File: src/rtl/alu_arbiter.sv
// alu_arbiter: two-port round-robin arbiter that sequences requests through a shared 8-bit ALU
module alu_arbiter #(
  parameter int SETTLE_CYCLES = 2
) (
  input  logic        clk,
  input  logic        rst,
  input  logic        req0_valid,
  output logic        req0_ready,
  input  logic [3:0]  req0_sel,
  input  logic [7:0]  req0_a,
  input  logic [7:0]  req0_b,
  input  logic        req1_valid,
  output logic        req1_ready,
  input  logic [3:0]  req1_sel,
  input  logic [7:0]  req1_a,
  input  logic [7:0]  req1_b,
  output logic        rsp0_valid,
  input  logic        rsp0_ready,
  output logic [15:0] rsp0_data,
  output logic        rsp1_valid,
  input  logic        rsp1_ready,
  output logic [15:0] rsp1_data,
  output logic [3:0]  alu_sel,
  output logic [7:0]  alu_a,
  output logic [7:0]  alu_b,
  input  logic [15:0] alu_fout,
  output logic        busy,
  output logic        grant_id
);
  typedef enum logic [1:0] {IDLE = 2'd0, EXEC = 2'd1, RESP = 2'd2} state_t;
  state_t      state_q, state_d;
  logic        ptr_q, ptr_d, grant_id_q, grant_id_d, grant, accept, rsp_ready_g;
  logic [3:0]  cnt_q, cnt_d, sel_q, sel_d;
  logic [7:0]  a_q, a_d, b_q, b_d;
  logic [15:0] res_q, res_d;
  always_comb begin
    grant       = (req0_valid && req1_valid) ? ptr_q : req1_valid;
    req0_ready  = !rst && state_q == IDLE && !grant && req0_valid;
    req1_ready  = !rst && state_q == IDLE && grant && req1_valid;
    accept      = req0_ready || req1_ready;
    rsp_ready_g = grant_id_q ? rsp1_ready : rsp0_ready;
    state_d     = state_q;
    ptr_d       = ptr_q;
    grant_id_d  = grant_id_q;
    cnt_d       = cnt_q;
    sel_d       = sel_q;
    a_d         = a_q;
    b_d         = b_q;
    res_d       = res_q;
    case (state_q)
      IDLE: if (accept) begin
        state_d    = EXEC;
        grant_id_d = grant;
        cnt_d      = 4'(SETTLE_CYCLES - 1);
        sel_d      = grant ? req1_sel : req0_sel;
        a_d        = grant ? req1_a : req0_a;
        b_d        = grant ? req1_b : req0_b;
      end
      EXEC: begin
        cnt_d = cnt_q == 4'd0 ? 4'd0 : cnt_q - 4'd1;
        if (cnt_q == 4'd0) begin
          res_d   = alu_fout;
          state_d = RESP;
        end
      end
      RESP: if (rsp_ready_g) begin
        state_d = IDLE;
        ptr_d   = ~grant_id_q;
      end
      default: state_d = IDLE;
    endcase
  end
  always_ff @(posedge clk) begin
    if (rst) begin
      state_q    <= IDLE;
      ptr_q      <= 1'b0;
      grant_id_q <= 1'b0;
      cnt_q      <= 4'd0;
      sel_q      <= 4'd0;
      a_q        <= 8'd0;
      b_q        <= 8'd0;
      res_q      <= 16'd0;
    end else begin
      state_q    <= state_d;
      ptr_q      <= ptr_d;
      grant_id_q <= grant_id_d;
      cnt_q      <= cnt_d;
      sel_q      <= sel_d;
      a_q        <= a_d;
      b_q        <= b_d;
      res_q      <= res_d;
    end
  end
  // Result is broadcast on both ports; only the granted port's valid qualifies it.
  assign rsp0_valid = state_q == RESP && !grant_id_q;
  assign rsp1_valid = state_q == RESP && grant_id_q;
  assign rsp0_data  = res_q;
  assign rsp1_data  = res_q;
  assign alu_sel    = sel_q;
  assign alu_a      = a_q;
  assign alu_b      = b_q;
  assign busy       = state_q != IDLE;
  assign grant_id   = grant_id_q;
endmodule

File: config.mk
export PLATFORM = asap7
export DESIGN_NAME = alu_arbiter
export DESIGN_NICKNAME = d
export VERILOG_FILES = /design/src/rtl/alu_arbiter.sv
export SDC_FILE = /design/constraint.sdc
export NUM_CORES = 1
export LEC_CHECK = 0
export BUFFER_PORTS_ARGS = -buffer_cell BUFx2_ASAP7_75t_R
export CORE_MARGIN = 1
export CORE_UTILIZATION = 43
export CORNER = TC
export DETAILED_ROUTE_END_ITERATION = 10
export PLACE_DENSITY = 0.77
export SLEW_MARGIN = 40
export SYNTH_ARGS = -nofsm -noshare
export SYNTH_HDL_FRONTEND = slang
export SYNTH_SLANG_ARGS = --single-unit
File: constraint.sdc
# times in ps, capacitances in fF
create_clock -name clk -period 250 [get_ports clk]
set_input_delay 25 -clock clk [delete_from_list [all_inputs] [get_ports clk]]
set_output_delay 25 -clock clk [all_outputs]
set_load 5 [all_outputs]
* Word-level counts from Yosys, hierarchy flattened
Index checks and enable logic that the tools add are counted.
** Word-level totals
- Bits in registers :: 44
- Input bits :: 62
- Output and inout port bits :: 58
- Word-level logic and storage cells :: 48
** Cells by class
- Add/sub/neg operators :: 1
- Equality and inequality tests :: 5
- Mux-type cells :: 12
- Bitwise gates (word level) :: 1
- Reductions and logical operators :: 21
** Operators with widths (number)
- $mux W8 :: 2
- $mux W4 :: 3
- $logic_and A1 B1 Y1 :: 8
- $pmux W4 S2 :: 1
- $reduce_and A2 Y1 :: 4
- $mux W2 :: 3
- $ne A2 B2 Y1 const B :: 3
- $pmux W2 S3 :: 1
- $logic_not A4 Y1 :: 1
- $reduce_bool A2 Y1 :: 2
- $sub A4 B1 Y4 const B :: 1
- $logic_not A1 Y1 :: 3
- $reduce_and A3 Y1 :: 1
- $eq A2 B1 Y1 const B :: 1
- $eq A2 B2 Y1 const B :: 1
- $logic_not A2 Y1 :: 1
- $mux W1 :: 2
- $logic_or A1 B1 Y1 :: 1
- $not A1 Y1 :: 1

* Longest topological paths before layout
Gate-level depths: netlist (run 1).
- Word-level depth :: 8
- Depth in mapped cells :: 6
- Gate-level depth less buffers :: 4

* Worst setup path before layout (run 1)
Ideal clock, no wire load.
- Path type :: register -> register
- Start :: reg cnt_q[0]
- End :: reg res_q[10] (netlist: rsp0_data[10])
- Library setup time :: 20.3 ps
- Data arrival time :: 225.5 ps
- Data required time :: 229.7 ps
- Setup slack :: 4.2 ps
- Cell stages (with the launch flop) :: 6
- Buffers on the path :: 1
- Period minus slack after synthesis :: 245.8 ps
- Path through :: DFFHQNx1 > NAND2x1 > OR4x2 > INVx1 > BUFx3 > OA211x2
** Between the ends
- Longest elaborated chain between the ends :: 2
** Ends and longest elaborated chain
- start: declaration :: RTL line 33 : logic [3:0] cnt_q, cnt_d, sel_q, sel_d;
- start signal: assignment :: RTL line 87 : cnt_q <= cnt_d;
- $logic_not A4 Y1 :: RTL line 61 : if (cnt_q == 4'd0) begin
- $reduce_and A2 Y1 (no source line)
- end signal: assignment :: RTL line 91 : res_q <= res_d;
- end: declaration :: RTL line 35 : logic [15:0] res_q, res_d;
No other way between the ends.
A chain may end at the register's enable or synchronous reset.

* Worst setup path after layout (run 1)
- Start :: reg state_q[0]
- End :: reg res_q[15] (netlist: rsp0_data[15])
** Between the ends
- Longest elaborated chain between the ends :: 2
** Ends and longest elaborated chain
- start: declaration :: RTL line 31 : state_t state_q, state_d;
- start signal: assignment :: RTL line 84 : state_q <= state_d;
- $eq A2 B1 Y1 :: RTL line 50 : case (state_q)
- $reduce_and A2 Y1 (no source line)
No other way between the ends.

==> results of run 1 <==
[layer usage]
layer | global-route usage, % | vias up | share of wire [%]
M1 | - | 1139 | -
M2 | 16.2 | 1393 | 35
M3 | 15.7 | 194 | 46
M4 | 2.60 | 86 | 9.6
M5 | 5.44 | 0 | 10
M6 | 0 | 0 | 0
M7 | 0 | - | 0
[cells by family after synthesis]
| family | Yosys count | share of synthesized area (%) |
|---|---|---|
| simple gates | 84 | 22.8 |
| buf+inv | 80 | 14.4 |
| compound gates | 72 | 23.4 |
| flops | 44 | 39.3 |
[report_power, final]
part	total [mW]	internal, mW	switching (mW)
registers	0.263	0.249	0.0138
logic	0.273	0.120	0.152
clock network	0.139	0.0711	0.0679
total	0.674	0.440	0.234
[state kept, by name, summed over array words and instances (netlist names)]
name / count
rsp0_data: 16
alu_a: 8
alu_b: 8
alu_sel: 4
cnt_q: 4
state_q: 2
grant_id: 1
ptr_q: 1
[how the worst max path moves through the flow]
| stage | endpoint | startpoint | cells past startpoint |
|---|---|---|---|
| final | rsp0_data[15] | state_q[0] | 6 |
| after global routing | req1_ready | state_q[0] | 4 |
| after CTS | req0_ready | ptr_q | 5 |
| after detailed placement | cnt_q[0] | state_q[0] | 5 |
| after global placement | rsp0_data[12] | state_q[1] | 5 |
| after floorplan | rsp0_data[10] | cnt_q[0] | 5 |
[worst min-delay path, delay by kind of cell]
family                 cells  cell delay (ps)
AOI/OAI and AO/OA          2               27
buffers and inverters      2               30
[area by class of cell]
type / count / area [um^2]
fill: 436 / 28.6
multi-input combinational: 156 / 15.1
sequential: 44 / 12.8
timing repair buffer: 144 / 11.0
inverter: 45 / 2.03
tap: 62 / 1.81
clock buffer: 8 / 0.991
[placed cells by master (no fill, tap or decap)]
master and n:
OR3x1 5, INVx1 44, NOR2x1 2, BUFx24 1, OR2x2 17, AND3x1 29
OAI22x1 1, OA211x2 38, OA21x2 3, BUFx4f 3, INVx5 1, OAI21x1 1
NAND2x1 27, AOI21x1 3, BUFx3 20, BUFx6f 2, BUFx2 126, AO21x1 26
DFFHQNx1 44, AND2x2 2, OR4x2 1, NAND3x1 1
[what timing repair did]
| item | 4_1_cts | 5_1_grt |
|---|---|---|
| setup buffers | 6 | 3 |
| resized for setup | 10 | 2 |
| endpoints found under the hold margin | 3 | 0 |
| gates cloned | 2 | 0 |
| pin swaps | 2 | 3 |
| setup endpoints to repair | 4 | 4 |
| hold buffers | 3 | 0 |
[metrics by stage]
stage               setup slack (ps)  instance area [um^2]  hold WS, ps  utilization (%)
floorplan                       4.23                  32.6         41.1                -
global placement                22.2                  41.6         51.1             57.5
detailed placement              19.1                  41.6         51.0             57.5
CTS                            -3.82                  43.7         6.69             60.4
global route                   0.459                  43.8         6.67             60.5
finish                          7.59                  43.8         8.00             60.5
==> metrics.yaml, run 1 <==
min_path:
  min_path_cells: 4
  holdPathEnd: "ptr_q"
  hold_class: "input pin to flop"
  worstHoldStart: "rsp1_ready"
routing:
  vias: 2812
  m2_length_um: 264
  via_per_inst: 6.13
  wl_per_cell_um: 1.66
  wirelength_um: 762
  drtIter0Drc: 82
  m4_wirelength_um: 73
  drtPass1Iterations: 4
  drc: 0
  ant_nets: 0
  wl_m3_um: 347
timing:
  setup_viol: 0
  fmax_mhz: 4130
  finalCritPeriodShare_pct: 97.0
  finalHoldViolCount: 0
  worst_pin_slew_ps: 75.0
  slew_headroom_pct: 76.6
  grt_setup_unrepaired: "false"
  min_period_ps: 242
  finalSetupTns_ps: 0
  finClkSkew_ps: 5.41
  final_max_slew_viol_count: 0
critical_path:
  worstPathRequired_ps: 306
  arrival_ps: 299
  r2r_setup_slack_ps: 8
  r2r-start: "state_q[0]"
  cp-end-kind: "flop"
  timing.rr.end: "rsp0_data[15]"
  r2r_cells: 6
  path_cells: "BUFx3, BUFx3, OR4x2, BUFx4f, OR2x2, OA211x2"
  path_max_fanout: 17
  crit_type: "flop to flop"
  path_buf_inv: 3
  slowest_delay_ps: 63
  cp-start-kind: "flop"
  slowest_stage: "DFFHQNx1"
  cp_top_family: "buffers and inverters"
  crit_top_cell: "BUFx3"
synthesis:
  avgSynthCellArea_um2: 0.116
  synth_nets: 342
  synth.area.top_cells: "DFFHQNx1 (39%), OA211x2 (14%), AND3x1 (7.8%), NAND2x1 (7.2%), AO21x1 (7.0%)"
  ys_async_sr_fraction_pct: 0
  synth-seq-cells: 44
  synth_top_cell_by_area: "DFFHQNx1"
  synth_area_um2: 32.6
  syn_inst: 280
  seq_area_frac_synth_pct: 39.3
  synth.distinct_cells: 20
  synth_ff_type: "DFFHQNx1"
  synth_top_area_share_pct: 39.3
  yosysWarnings: 1
  netlist_top_cells_count: "DFFHQNx1 (44), INVx1 (44), OA211x2 (38)"
clock_network:
  cts_num_sinks: 44
  clockBufferDepth: 2
  clk_latency_ps: 55
  path_clk_slew_ps: 40
  root_buffer: "BUFx2"
  cts.htree.levels: 2
  numCtsBuffers: 5
  cts_tree: "done"
global_route:
  grt_pass1_wl_um: 1190
  overflow: 0
  grtUsageTotal_pct: 8.13
  grt_pass1_vias: 2766
  grt_max_degree: 41
layout:
  syn2layout_area_growth_pct: 34.2
  drive_above_1_share_pct: 53.9
  final_cells: 459
  antenna_cells: 0
  nets: 458
job:
  drv_cap: 0
floorplan:
  initial_core_util_pct: 45.1
  die_h_um: 10.7
  coreArea_um2: 72.3
  io_pins: 120
  placementRows: 31
  dieArea_um2: 115
  fp.dieW_um: 10.7
placement:
  dp_hpwl_um: 561
  dp.cells: 439
  io_buffers: 119
  place.gp.congestion: 0.509
power:
  ir_drop_mv: 4.91
  total_power_uw: 674
  p_per_area_mw_per_mm2: 15400
  power_leakage_nw: 40.5
status:
  outcome: "finished, final reports clean"
(Power assumes the default switching activity.)
==> run 2, diff against run 1 <==
CELL_PAD_IN_SITES_DETAIL_PLACEMENT = 1   (was not set)
CELL_PAD_IN_SITES_GLOBAL_PLACEMENT = 1   (was not set)
CORE_UTILIZATION = 32   (was 43)
PLACE_DENSITY = not set   (was 0.77)
PLACE_DENSITY_LB_ADDON = 0.1   (was not set)
==> run 2 against run 1 <==
Net effect:
- the flow now finishes with violations (negative setup slack)
- die area increased by 28%
- total power decreased by 5.3%
- utilization decreased by 17 points
- sequential power about the same
- critical path depth decreased by 1
- cell area about the same
- cell count increased by 2.2%
- non-clock buffer count decreased by 2
- critical endpoint is now req0_ready
- highest routed layer unchanged
==> metrics.yaml, run 2 (synthesis results as in run 1) <==
status:
  outcome: "finished with violations"
  violations: "negative setup slack"
floorplan:
  die_h_um: 12.1  # +13%
  io_pins: 120  # unchanged
  coreArea_um2: 100  # +39%
  initial_core_util_pct: 32.5  # -13 points
  fp.dieW_um: 12.1  # +13%
  placementRows: 37  # +19%
  dieArea_um2: 146  # +28%
timing:
  min_period_ps: 252  # +9.53 ps
  fmax_mhz: 3970  # -3.8%
  finClkSkew_ps: 5.15  # -0.253 ps
  finalCritPeriodShare_pct: 101  # +3.8 points
  finalHoldViolCount: 0  # unchanged
  setup_viol: 1  # +1
  slew_headroom_pct: 73.2  # -3.3 points
  layout_setup_ws_ps: -1.94  # -9.53 ps
  final_max_slew_viol_count: 0  # unchanged
  grt_setup_unrepaired: "true"
  worst_pin_slew_ps: 85.6  # +10.6 ps
routing:
  drtIter0Drc: 67  # -18%
  drtPass1Iterations: 2  # -2
  drc: 0  # unchanged
  ant_nets: 0  # unchanged
  via_per_inst: 5.93  # -3.3%
  wirelength_um: 812  # +6.6%
  vias: 2779  # -1.2%
  wl_per_cell_um: 1.73  # +4.3%
clock_network:
  clockBufferDepth: 2  # unchanged
  path_clk_slew_ps: 42  # +2 ps
  numCtsBuffers: 5  # unchanged
  root_buffer: "BUFx2"
  cts.htree.levels: 2  # unchanged
  clk_latency_ps: 56  # about the same
  cts_num_sinks: 44  # unchanged
  cts_tree: "done"
critical_path:
  cp_top_family: "flip-flops"
  path_cells: "NAND2x1, NAND2x1, BUFx6f, AND3x1, BUFx3"
  cp-start-kind: "flop"
  path_depth: 5  # -1
  path_max_fanout: 2  # -15
  slowest_delay_ps: 65  # +2 ps
  cp-end-kind: "primary output"
  arrival_ps: 227  # -72 ps
  r2r_cells: 5  # -1
  crit_type: "flop to primary output"
  slowest_stage: "DFFHQNx1"
  worstPathRequired_ps: 225  # -81 ps
  path_buf_inv: 2  # -1
  crit_top_cell: "NAND2x1"
placement:
  dp.cells: 451  # +2.7%
  io_buffers: 119  # unchanged
  place.gp.congestion: 0.520  # +2.1%
  dp_hpwl_um: 596  # +6.2%
layout:
  syn2layout_area_growth_pct: 34.3  # about the same
  fill_cells: 697  # +60%
  drive_above_1_share_pct: 53.9  # about the same
  largest_reg_flops: 16  # unchanged
  nets: 456  # -0.44%
  final_cells: 469  # +2.2%
  antenna_cells: 0  # unchanged
  final_cell_mix: "BUFx2 (124), INVx1 (44), DFFHQNx1 (43), OA211x2 (38), AND3x1 (29)"
  final_common_cell: "BUFx2"
global_route:
  grt_max_degree: 41  # unchanged
  overflow: 0  # unchanged
  grtUsageTotal_pct: 6.84  # -1.3 points
  grt_pass1_vias: 2867  # +3.7%
  grt_pass1_wl_um: 1320  # +11%
min_path:
  hold_class: "input pin to flop"
  min_path_cells: 4  # unchanged
power:
  total_power_uw: 638  # -5.3%
  ir_drop_mv: 3.64  # -26%
  p_per_area_mw_per_mm2: 14600  # -5.4%
  power_leakage_nw: 40.3  # -0.36%
job:
  drv_cap: 0  # unchanged
==> run 2: cell count changes in the layout (fill, tap and decap cells not counted), moves of 2 or more <==
cell / before / now
BUFx6f: 2 / 6
BUFx3: 20 / 17
BUFx2: 126 / 124
BUFx4f: 3 / 1
==> run 2: final timing paths <==
path                                 start          to  slack, ps
worst min-delay path            rsp1_ready       ptr_q          6
worst max-delay path                 ptr_q  req0_ready         -2
worst min register to register    cnt_q[1]    cnt_q[1]         70
worst max register to register  state_q[0]    alu_b[1]          7
==> run 2: layout make-up <==
type | instances | area (um^2) | share of cell area (%)
timing repair buffer | 142 | 11.0 | 25.2
clock buffer | 6 | 0.481 | 1.10
tap | 74 | 2.16 | 4.93
sequential | 44 | 12.8 | 29.3
clock inverter | 2 | 0.175 | 0.399
multi-input combinational | 156 | 15.1 | 34.4
inverter | 45 | 2.03 | 4.63
==> run 2: worst register-to-register path: stages, from the launching register on <==
cell and delay [ps]:
DFFHQNx1 69, NAND2x1 25, OR3x1 37, BUFx6f 29, NAND2x1 43, OA211x2 29
==> run 2: repair_timing <==
item,in CTS,in global routing
pin swaps,4,2
resized for setup,8,5
gates cloned,1,0
hold buffers,4,0
setup buffers,6,1
setup endpoints to repair,14,20
hold endpoints to repair,3,0
==> run 2: power by group <==
group	leakage, nW	internal [mW]	switching (mW)
registers	9.93	0.249	0.0142
clock network	0.682	0.0321	0.0718
logic	29.7	0.119	0.152
total	40.3	0.400	0.238
==> run 2: stage by stage <==
step	util, %	TNS [ps]	instance area (um^2)	worst slack [ps]	hold slack (ps)
after global placement	41.9	0	42.1	2.64	53.4
after CTS	43.4	-10.3	43.6	-6.83	4.48
final	43.7	-1.94	43.8	-1.94	6.13
after floorplan	-	0	32.6	4.23	41.1
after global routing	43.7	-27.5	43.8	-14.3	2.80
after detailed placement	41.9	-0.202	42.1	-0.139	53.1
==> run 2: per-layer routing <==
| layer | up-vias | routed length, um | GRT usage (%) |
|---|---|---|---|
| M1 | 1135 | - | - |
| M2 | 1408 | 339 | 15.4 |
| M3 | 166 | 352 | 12.6 |
| M4 | 70 | 63 | 2.67 |
| M5 | 0 | 57 | 2.99 |
| M6 | 0 | 0 | 0 |
| M7 | - | 0 | 0 |
